$ cat src/rtl/fetch_decode_stage.sv
// Fetch stage: program counter, writable instruction memory and IF/ID register,
// with stall, flush, branch redirect and HALT handling; decodes func/rd/rs.
module fetch_decode_stage #(
   parameter int          IW      = 8,
   parameter int          AW      = 4,
   parameter int          DEPTH   = 16,
   parameter logic [7:0]  HALT_OP = 8'hFF
) (
   input  logic          clk,
   input  logic          reset,
   input  logic          prog_we,
   input  logic [AW-1:0] prog_addr,
   input  logic [IW-1:0] prog_data,
   input  logic          run,
   input  logic          stall,
   input  logic          flush,
   input  logic          branch_taken,
   input  logic [AW-1:0] branch_target,
   output logic [AW-1:0] pc_out,
   output logic [IW-1:0] instr,
   output logic [1:0]    func,
   output logic [2:0]    rd,
   output logic [2:0]    rs,
   output logic          status,
   output logic          halted
);

   localparam logic [1:0] IDLE  = 2'b00;
   localparam logic [1:0] FETCH = 2'b01;
   localparam logic [1:0] HALT  = 2'b10;

   logic [1:0]    state;
   logic [AW-1:0] pc;
   logic [IW-1:0] imem [DEPTH];
   logic [IW-1:0] fetch_word;

   // Combinational read: a same-edge write is seen only from the next cycle on.
   assign fetch_word = imem[pc];

   always_ff @(posedge clk) begin
      if (prog_we)
         imem[prog_addr] <= prog_data;
   end

   always_ff @(posedge clk or posedge reset) begin
      if (reset) begin
         state  <= IDLE;
         pc     <= '0;
         pc_out <= '0;
         instr  <= '0;
         status <= 1'b0;
         halted <= 1'b0;
      end else begin
         case (state)
            IDLE: begin
               status <= 1'b0;
               if (run)
                  state <= FETCH;
            end
            FETCH: begin
               if (!run) begin
                  state  <= IDLE;
                  status <= 1'b0;
               end else if (branch_taken) begin
                  pc     <= branch_target;
                  status <= 1'b0;
               end else if (flush) begin
                  status <= 1'b0;
               end else if (stall) begin
                  status <= status;
               end else if (fetch_word == IW'(HALT_OP)) begin
                  // The HALT word itself never becomes a valid IF/ID entry.
                  state  <= HALT;
                  status <= 1'b0;
                  halted <= 1'b1;
               end else begin
                  instr  <= fetch_word;
                  pc_out <= pc;
                  status <= 1'b1;
                  pc     <= pc + 1'b1;
               end
            end
            HALT: begin
               status <= 1'b0;
               halted <= 1'b1;
            end
            default: begin
               state  <= IDLE;
               status <= 1'b0;
            end
         endcase
      end
   end

   assign func = instr[7:6];
   assign rd   = instr[5:3];
   assign rs   = instr[2:0];

endmodule

$ cat config.mk
export PLATFORM = asap7
export DESIGN_NAME = fetch_decode_stage
export DESIGN_NICKNAME = d
export VERILOG_FILES = /design/src/rtl/fetch_decode_stage.sv
export SDC_FILE = /design/constraint.sdc
export NUM_CORES = 1
export LEC_CHECK = 0
export BUFFER_PORTS_ARGS = -buffer_cell BUFx2_ASAP7_75t_R
export CAP_MARGIN = 20
export CORE_ASPECT_RATIO = 0.5
export CORE_MARGIN = 1.5
export CORE_UTILIZATION = 55
export CORNER = TC
export DETAILED_ROUTE_END_ITERATION = 10
export PLACE_DENSITY = 0.78
export SLEW_MARGIN = 20
export SYNTH_ARGS = -nofsm -noshare
export SYNTH_HDL_FRONTEND = slang
export SYNTH_SLANG_ARGS = --single-unit
$ cat constraint.sdc
# times in ps, capacitances in fF
create_clock -name clk -period 410 [get_ports clk]
set_clock_uncertainty 5 [all_clocks]
set_input_delay 20.5 -clock clk [delete_from_list [all_inputs] [get_ports clk]]
set_output_delay 20.5 -clock clk [all_outputs]
set_load 0.5 [all_outputs]
Yosys cells after proc, flatten, opt, wreduce, memory -nomap -nowiden. Memories as Yosys holds them, arrays and structs flattened. Cells that the tools add are included.

Flip-flop bits (word level): 20. Bits in writable memories: 128. Input bits: 23. Word-level logic and storage cells: 61. Memories: 1.

Add/sub/neg operators: 1. Equality and inequality tests: 17. Muxes and demuxes: 25. Bitwise logic cells: 5. Reduce and logical (&&, ||, !) cells: 6.

Memory list: imem (words 16, bits a word 8, read ports 1, clocked after Yosys merged registers in 0, write ports 1, RTL line 34) `logic [IW-1:0] imem [DEPTH];`.

Operators by type and width (count): AND reduction 6 bit (3); two-way mux 4 bit (4); != test 2 bit (second input constant) (7); two-way mux 1 bit (13); two-way mux 2 bit (6); != test 3 bit (second input constant) (4); == test 8 bit (second input constant) (1); case mux 2 bit (3 select lines) (1); != test 5 bit (second input constant) (1); NOT 1 bit (5); AND reduction 5 bit (1); adder 4 x 1 -> 4 bit (second input constant) (1); != test 2 x 1 -> 1 bit (second input constant) (2); == test 2 x 1 -> 1 bit (second input constant) (1); == test 2 bit (second input constant) (1); logical NOT 2 bit (1); case mux 1 bit (2 select lines) (1); nonzero test 2 bit (1).

Longest topological paths before layout. Gate-level depths: netlist of run 1. An unclocked memory read counts as a cell.

Depth after elaboration: 8. Gate-level depth with buffers: 11. Mapped depth without buffers: 8.

Least setup slack after synthesis of run 1. No wires, ideal clock.

Kind: register to register. Start: register pc[0]. End: register state[1]. Setup time: 19.0 ps. Arrival time: 372.1 ps. Data required time: 386.0 ps. Slack: 13.9 ps. Stages on the path, launching flop included: 12. Path buffers: 3. Clock period less this slack: 396.1 ps. Path through: DFFASRHQNx1 > BUFx4f > BUFx3 > AND2x2 > AO21x1 > AOI22x1 > AND3x1 > AO22x1 > AND4x2 > BUFx6f > AND4x1 > AO22x2.

Cells in the longest elaborated chain, start to end: 4.

Ends and longest elaborated chain: start: declaration (RTL line 33) `logic [AW-1:0] pc;`; start signal: assignment (RTL line 65) `pc <= branch_target;`; start signal: assignment (RTL line 80) `pc <= pc + 1'b1;`; memory read (16 x 8 bit); == test 8 bit (RTL line 71) `end else if (fetch_word == IW'(HALT_OP)) begin`; != test 3 bit (no source line); AND reduction 6 bit (no source line); end signal: assignment (RTL line 47) `state <= IDLE;`; end signal: assignment (RTL line 73) `state <= HALT;`; end signal: assignment (RTL line 88) `state <= IDLE;`; end: declaration (RTL line 32) `logic [1:0] state;`.

No other way between the ends. A chain may end at the register's enable or synchronous reset.

Worst setup path in the final report of run 1.
Start: register pc[0]. End: register pc[2].

Cells in the longest elaborated chain, start to end: 5. Elaborated cells between the ends (all ways): 9. Classes of those cells: 1 x add/sub; 2 x eq/ne; 4 x mux; 1 x reduce/logical; 1 x memory.

Ends and longest elaborated chain: parallel branches: the longest is 5 deep, another holds memory read (16 x 8 bit).

Several ways; the timed one is not identified. The select of a mux whose other input is x is not followed.

==> impl_metrics.yaml, run 1 <==
setup_path:
  cpMaxStageDelayCell: "DFFASRHQNx1"
  reg2reg_slack_ps: 1
  r2r-start: "pc[0]"
  worstSetupPathType: "register to register"
  cpLargestDelayFamily: "compound AO/OA/AOI/OAI gates"
  critPathMaxFanout: 16
  crit_path_end_kind: "register"
  setup.worst_path.start: "pc[0]"
  reg2regPathDepth: 11
  timing.critical_path.cells: "BUFx6f > BUFx4f > AND2x2 > AO21x1 > AO22x1 > OR3x1 > AOI22x1 > AND4x2 > BUFx3 > OAI21x1 > AO32x1"
  worstPathRequired_ps: 482
  startpoint_type: "register"
  cpPeakStageDelay_ps: 60
  arrival_ps: 480
  path_buf_inv: 3
  r2r_end: "pc[2]"
power_and_ir_drop:
  p_clk_frac: 0.259
  p_leak_nw: 96.3
  internal-power_w: 0.00122
  vdd_drop_max_mv: 4.53
  pwr-share-seq: 0.382
  powerDensity_nw_per_um2: 15000
  switching_share: 0.305
  combPwrFrac: 0.359
  power.switching_w: 0.000534
clocking:
  path_clk_slew_ps: 16
  cts_tree: "built"
  clockRootBuffer: "BUFx4"
  clk_latency_ps: 87
  numCtsBuffers: 17
  ctsLongestPathBuffers: 2
  cts_num_sinks: 148
  cts_max_level: 4
yosys:
  synth_cell_type_count: 34
  synth_compound_area_frac: 0.250
  synth-simple-area-share: 0.240
  synth_fa_ha_area_frac: 0
  ys_warn_count: 1
  postSynthAreaPerCell_um2: 0.130
  synth_comb_area_leader: "compound AO/OA/AOI/OAI gates"
  synth-async-reset-ratio: 0.135
  ys_ff_latch: 148
  synth_flop_cell: "DFFHQNx1"
  yosysSeqAreaShare: 0.438
  synthXorXnorAreaFrac: 0
  syn-instance-count: 786
  syn_area_um2: 103
finish:
  final-instance-count-excl-fill: 956
  layout_commonest_cell: "DFFHQNx1"
  area_growth_pct: 13.4
  fin_nets: 897
  fill_cells: 876
  final_cell_mix: "128 x DFFHQNx1, 118 x AO21x1, 85 x NAND2x1"
  diodes: 0
  drive_above_1_share: 0.359
  final_area_um2: 116
placement:
  globalplace.congestion: 0.600
  pre_cts_ws_ps: -11.1
  dpl-instance-area_um2: 106
  post-dp-hpwl_mm: 1.49
  portBuffers: 44
  dp_cells: 876
global_routing:
  grt_pass1_wl_mm: 3.46
  grt_use_total: 0.0952
  overflow: 0
  grt_start_max_net_pins: 37
  grt_pass1_vias: 6494
die:
  ios: 45
  coreArea_um2: 182
  die_w_um: 22.3
  num_rows: 35
  die_h_um: 12.7
  start_util: 0.563
  die_area_um2: 282
sta:
  max_clock_freq_ghz: 2.45
  setup_slack_ps: 1.40
  setup_viol: 0
  maxSlewViolCount: 0
  relSlewSlack: 0.453
  fin_crit_sh: 0.997
  final_hold_viol_count: 0
  period_needed_ps: 409
  max_slew.worst_pin.slew_ps: 175
route:
  m2_length_um: 902
  detail-route-antenna-nets: 0
  route.m4.wl_um: 310
  drt-total-wl_mm: 2.27
  drt-initial-drc-count: 150
  drc: 0
  wl_m3_um: 999
  dr.pass1.iters: 4
  via_count: 7312
  wl_per_cell_um: 2.37
  viasPerCell: 7.65
hold_path:
  hp-start: "run"
  min_to: "state[0]"
  hold_path_class: "primary input to register"
  min_delay_path_depth: 5
run_status:
  status: "finished, final reports clean"
flow_run:
  max-cap-violations: 0
area by class of cell:
type | count | area, µm² | area share
clock buffers | 22 | 4.91 | 0.0422
tie cells | 20 | 0.875 | 0.00752
multi-input cells | 529 | 50.5 | 0.434
well taps | 70 | 2.04 | 0.0175
repair buffers | 118 | 10.0 | 0.0860
inverters | 40 | 1.78 | 0.0153
flip-flops and latches | 148 | 44.9 | 0.386
clock inverters | 9 | 1.36 | 0.0117
worst min-delay path: cells and delay by family:
kind | cells | cell delay (ps)
and+or+nand+nor | 2 | 36
buffers and inverters | 3 | 49
synth_stat cells, types with 7 or more instances:
master	n	area share
DFFHQNx1	128	0.36
AO21x1	118	0.10
NAND2x1	85	0.073
OA21x2	76	0.076
NOR2x1	71	0.061
AND2x2	57	0.049
BUFx2	57	0.041
INVx1	39	0.017
OR3x1	32	0.027
AO22x1	23	0.029
DFFASRHQNx1	20	0.074
OA211x2	17	0.019
OR2x2	10	0.0085
AND3x1	7	0.0060
AOI22x1	7	0.010
logic make-up after synthesis:
group,Yosys count
AND/OR/NAND/NOR,277
AO/OA/AOI/OAI,251
flip-flops,148
buffers and inverters,109
other,1
what timing repair did:
item | 4_1_cts | 5_1_grt
endpoints found under the hold margin | 155 | 20
gates cloned | 2 | 0
hold buffers | 33 | 6
pin swaps | 1 | 10
gates resized for setup | 2 | 9
setup endpoints to repair | 17 | 15
setup buffers | 4 | 4
state kept, by name, summed over array words and instances, names as in the netlist:
register / cells
imem: 128
instr: 8
pc: 4
pc_out: 4
state: 2
halted: 1
status: 1
power groups by stage:
stage	Sequential [W]	Combinational [W]	Clock (W)
after CTS	0.000668	0.000603	0.000453
after detailed placement	0.000681	0.000580	0
after global routing	0.000674	0.000652	0.000468
after global placement	0.000681	0.000574	0
final	0.000668	0.000628	0.000453
after floorplan	0.000671	0.000478	0
layer usage:
layer	global-route usage	part of all wire
M7	0	0
M2	0.242	0.40
M5	0.0231	0.024
M3	0.174	0.44
M6	0	0
M4	0.0281	0.14
worst max path at each step:
stage / slack (ps) / endpoint / cells after the start
global placement: -7 / pc_out[3] / 10
global route: -5 / pc[2] / 11
floorplan: 14 / state[1] / 11
detailed placement: -11 / instr[7] / 10
finish: 1 / pc[2] / 11
CTS: 0.7 / instr[7] / 11
metrics by stage:
step	total power, W	utilization	setup TNS (ps)	hold slack (ps)
after floorplan	0.00115	-	0	23.7
after global placement	0.00126	0.581	-49.2	45.9
after detailed placement	0.00126	0.581	-87.1	45.5
after CTS	0.00172	0.632	0	0.564
after global routing	0.00179	0.639	-12.6	1.35
final	0.00175	0.639	0	1.88
Power figures use the tool's default switching activity.
==> inputs of run 2 (changes only) <==
--- a/config.mk
+++ b/config.mk
@@ -9,10 +9,10 @@
 export CAP_MARGIN = 20
 export CORE_ASPECT_RATIO = 0.5
 export CORE_MARGIN = 1.5
-export CORE_UTILIZATION = 55
+export CORE_UTILIZATION = 50
 export CORNER = TC
 export DETAILED_ROUTE_END_ITERATION = 10
-export PLACE_DENSITY = 0.78
+export PLACE_DENSITY = 0.72
 export SLEW_MARGIN = 20
 export SYNTH_ARGS = -nofsm -noshare
 export SYNTH_HDL_FRONTEND = slang
==> impl_metrics.yaml, run 2 (synthesis results as in run 1) <==
finish:
  drive_above_1_share: 0.365
  fill_cells: 974
  final_cell_mix: "128 x DFFHQNx1, 118 x AO21x1, 87 x BUFx2"
  final_area_um2: 118
  layout_commonest_cell: "DFFHQNx1"
  top_register: "imem"
  fin_nets: 905
  area_growth_pct: 15.3
  reg_top3: "imem (128), instr (8)"
  diodes: 0
  largest_reg_flops: 128
route:
  detail-route-antenna-nets: 0
  wl_m3_mm: 1.06
  drt-total-wl_mm: 2.24
  drc: 0
  m2_length_um: 880
  viasPerCell: 7.58
  route.m4.wl_um: 250
  drt-initial-drc-count: 92
  via_count: 7342
  wl_per_cell_um: 2.31
  dr.pass1.iters: 4
die:
  die_h_um: 13.1
  coreArea_um2: 202
  start_util: 0.508
  die_area_um2: 305
  die_w_um: 23.3
  num_rows: 37
  ios: 45
sta:
  fin_tns_setup_ps: -41.5
  period_needed_ps: 416
  whs_ps: 0.943
  fin_crit_sh: 1.01
  setup_slack_ps: -6.01
  max_slew.worst_pin.slew_ps: 171
  rsz0062_at_grt: "true"
  setup_viol: 11
  max_clock_freq_ghz: 2.40
  relSlewSlack: 0.466
  maxSlewViolCount: 0
  final_hold_viol_count: 0
run_status:
  violations: "negative setup slack"
  status: "complete, but fails checks"
clocking:
  numCtsBuffers: 17
  clockRootBuffer: "BUFx4"
  ctsLongestPathBuffers: 2
  cts_num_sinks: 148
  cts_tree: "built"
  cts_max_level: 4
  path_clk_slew_ps: 16
  clk_latency_ps: 87
global_routing:
  grt_pass1_wl_mm: 3.35
  grt_start_max_net_pins: 38
  grt_use_total: 0.0865
  grt_pass1_vias: 6452
  overflow: 0
placement:
  portBuffers: 44
  post-dp-hpwl_mm: 1.44
  globalplace.congestion: 0.571
  dpl-instance-area_um2: 106
setup_path:
  arrival_ps: 477
  worstPathRequired_ps: 471
  critPathMaxFanout: 13
  worstSetupPathType: "register to register"
  startpoint_type: "register"
  timing.critical_path.cells: "BUFx6f > BUFx12f > AND2x2 > AO21x1 > AO22x1 > OR3x1 > AOI22x1 > AND4x2 > BUFx6f > OR3x1 > OA21x2"
  cpMaxStageDelayCell: "DFFASRHQNx1"
  cpPeakStageDelay_ps: 67
  crit_path_end_kind: "register"
power_and_ir_drop:
  vdd_drop_max_mv: 5.10
  powerDensity_nw_per_um2: 15200
  p_leak_nw: 99.3
hold_path:
  hold_path_class: "primary input to register"
flow_run:
  max-cap-violations: 0
[run 2: changes by cell type in the layout (fill, tap and decap cells not counted), sizes merged]
cell | before | now
BUF | 140 | 151
INV | 47 | 46
CKINVDC | 2 | 1
[run 2: layout make-up]
type,instances,area [µm²],area share
timing repair buffer,126,11.1,0.0941
inverter,40,1.81,0.0153
multi-input combinational,529,50.5,0.427
sequential,148,44.9,0.380
clock buffer,25,5.85,0.0495
tap,74,2.16,0.0183
clock inverter,7,0.962,0.00814
tie,20,0.875,0.00740
[run 2: timing repair]
action,in CTS,in global routing
pin swaps,1,9
gates cloned,1,3
hold endpoints to repair,155,5
gates resized for setup,1,23
hold buffers,41,2
setup buffers,1,6
setup endpoints to repair,14,18
[run 2: stage by stage]
stage	worst slack, ps	instances	util	power (W)
after detailed placement	-14.0	883	0.526	0.00126
after CTS	0.661	958	0.575	0.00176
after global placement	-14.2	883	0.526	0.00125
after global routing	-8.71	969	0.586	0.00185
final	-6.01	969	0.586	0.00180
after floorplan	13.9	805	-	0.00115
[run 2: path summary, 6_finish.rpt]
| check | startpoint | to | slack (ps) | cells past startpoint |
|---|---|---|---|---|
| worst max-delay path | pc[0] | instr[6] | -6 | 11 |
| worst min-delay path | run | state[0] | 0.9 | 5 |
| worst max register to register | pc[0] | instr[6] | -6 | 11 |
| worst min register to register | imem[4][4] | imem[4][4] | 60 | 2 |
| max in group asynchronous | reset | pc[0] | 358 | 4 |
| min in group asynchronous | reset | instr[3] | 2 | 4 |
[run 2: where the power goes]
group | switching, W | leakage (nW) | internal, W
registers | 0.0000698 | 32.7 | 0.000597
clock network | 0.000185 | 9.90 | 0.000313
logic | 0.000273 | 56.7 | 0.000361
total | 0.000528 | 99.3 | 0.00127
[run 2: per-layer routing]
layer,part of all wire,track usage
M7,0,0
M6,0,0
M5,0.019,0.0201
M4,0.11,0.0219
M3,0.47,0.169
M2,0.39,0.210
[run 2: critical path, delay by kind of cell (launching register included)]
kind | cells | cell delay (ps)
buf+inv | 3 | 80
compound gates | 4 | 99
flops | 1 | 67
simple gates | 4 | 133
==> inputs of run 3 (changes only) <==
--- a/config.mk
+++ b/config.mk
@@ -8,11 +8,11 @@
 export BUFFER_PORTS_ARGS = -buffer_cell BUFx2_ASAP7_75t_R
 export CAP_MARGIN = 20
 export CORE_ASPECT_RATIO = 0.5
-export CORE_MARGIN = 1.5
-export CORE_UTILIZATION = 50
+export CORE_MARGIN = 1
+export CORE_UTILIZATION = 47
 export CORNER = TC
 export DETAILED_ROUTE_END_ITERATION = 10
-export PLACE_DENSITY = 0.72
+export PLACE_DENSITY = 0.69
 export SLEW_MARGIN = 20
 export SYNTH_ARGS = -nofsm -noshare
 export SYNTH_HDL_FRONTEND = slang
==> impl_metrics.yaml, run 3 (synthesis results as in run 1) <==
setup_path:
  cpLargestDelayFamily: "simple AND/OR/NAND/NOR gates"
  worstPathRequired_ps: 470
  crit_path_end_kind: "register"
  cpPeakStageDelay_ps: 60
  worstSetupPathType: "register to register"
  startpoint_type: "register"
  arrival_ps: 474
  critPathMaxFanout: 20
  reg2reg_slack_ps: -4
  timing.critical_path.cells: "BUFx6f > INVx4 > BUFx12f > AO21x1 > AO22x1 > OR4x1 > AOI22x1 > AND4x2 > BUFx3 > OR3x1 > OA21x2"
  path_buf_inv: 4
  cpMaxStageDelayCell: "DFFASRHQNx1"
die:
  ios: 45
  start_util: 0.480
  num_rows: 38
  die_w_um: 22.9
  coreArea_um2: 214
  die_area_um2: 285
  die_h_um: 12.4
finish:
  final_cell_mix: "128 x DFFHQNx1, 118 x AO21x1, 88 x BUFx2"
  area_growth_pct: 14.7
  reg_top3: "imem (128), instr (8)"
  seqCellArea_um2: 44.9
  final_area_um2: 118
  multi_input_area_um2: 50.8
  drive_above_1_share: 0.365
  fill_cells: 1064
  layout_commonest_cell: "DFFHQNx1"
  top_register: "imem"
  fin_nets: 906
  diodes: 0
  largest_reg_flops: 128
  final-instance-count-excl-fill: 972
route:
  drc: 0
  wl_per_cell_um: 2.31
  detail-route-antenna-nets: 0
  drt-total-wl_mm: 2.25
  drt-initial-drc-count: 172
  viasPerCell: 7.50
  via_count: 7290
  dr.pass1.iters: 5
sta:
  max_clock_freq_ghz: 2.42
  max_slew.worst_pin.slew_ps: 175
  setup_viol: 9
  relSlewSlack: 0.452
  maxSlewViolCount: 0
  final_hold_viol_count: 0
  whs_ps: 3.69
  fin_tns_setup_ps: -24.4
  fin_crit_sh: 1.01
  rsz0062_at_grt: "true"
  period_needed_ps: 414
  setup_slack_ps: -3.71
power_and_ir_drop:
  powerDensity_nw_per_um2: 14800
  vdd_drop_max_mv: 5.55
  pwr-share-seq: 0.382
  combPwrFrac: 0.360
  internal-power_w: 0.00122
  p_leak_nw: 98.0
  switching_share: 0.300
  power.switching_w: 0.000524
  p_clk_frac: 0.258
placement:
  dpl-instance-area_um2: 106
  dp_cells: 887
  globalplace.congestion: 0.581
  post-dp-hpwl_mm: 1.43
  portBuffers: 44
clocking:
  cts_num_sinks: 148
  numCtsBuffers: 17
  ctsLongestPathBuffers: 2
  clockRootBuffer: "BUFx4"
  path_clk_slew_ps: 17
  cts_tree: "built"
  cts_max_level: 4
  clk_latency_ps: 85
global_routing:
  grt_use_total: 0.0971
  grt_pass1_vias: 6513
  grt_start_max_net_pins: 50
  overflow: 0
  grt_pass1_wl_mm: 3.41
hold_path:
  hold_path_class: "primary input to async pin"
run_status:
  violations: "negative setup slack"
  status: "complete, but fails checks"
flow_run:
  max-cap-violations: 0
## run 3: final timing paths
path | to | start | cells past startpoint
min reg2reg | imem[10][4] | imem[10][4] | 2
max in group asynchronous | instr[6] | reset | 4
max reg2reg | pc_out[3] | pc[0] | 11
min | status | reset | 4
max | pc_out[3] | pc[0] | 11
min in group clk | status | stall | 6
## run 3: final cells by class
type | instances | share of cell area
clock buffers | 23 | 0.0419
clock inverters | 9 | 0.0114
inverters | 40 | 0.0152
multi-input cells | 529 | 0.432
flip-flops and latches | 148 | 0.382
well taps | 76 | 0.0188
tie cells | 20 | 0.00744
repair buffers | 127 | 0.0919
## run 3: power groups by stage
stage / combinational (W) / clock (W) / sequential, W
6_report: 0.000627 / 0.000450 / 0.000667
5_1_grt: 0.000653 / 0.000468 / 0.000672
4_1_cts: 0.000600 / 0.000453 / 0.000666
3_5_place_dp: 0.000577 / 0 / 0.000679
3_3_place_gp: 0.000575 / 0 / 0.000678
2_1_floorplan: 0.000478 / 0 / 0.000671
## run 3: metrics by stage
| stage | worst slack, ps | power (W) | util |
|---|---|---|---|
| 2_1_floorplan | 13.9 | 0.00115 | - |
| 4_1_cts | 1.35 | 0.00172 | 0.543 |
| 6_report | -3.71 | 0.00174 | 0.550 |
| 3_3_place_gp | -5.07 | 0.00125 | 0.497 |
| 3_5_place_dp | -5.73 | 0.00126 | 0.497 |
| 5_1_grt | -7.64 | 0.00179 | 0.550 |
## run 3: repair_timing
action,CTS,global route
gates cloned,2,2
hold buffers,43,0
pin swaps,1,11
gates resized for setup,1,18
endpoints found under the hold margin,155,0
setup endpoints to repair,16,17
setup buffers,2,4
## run 3: layer usage
metal	GRT usage	share of wire	wire length [µm]
M7	0	0	0
M6	0	0	0
M5	0.0199	0.018	41
M2	0.241	0.44	978
M4	0.0290	0.10	224
M3	0.185	0.45	1000
## run 3: worst reg2reg max path, stage by stage (launching register included)
cell and delay (ps):
DFFASRHQNx1 60, BUFx6f 27, INVx4 16, BUFx12f 21, AO21x1 35, AO22x1 31
OR4x1 47, AOI22x1 26, AND4x2 53, BUFx3 31, OR3x1 19, OA21x2 22
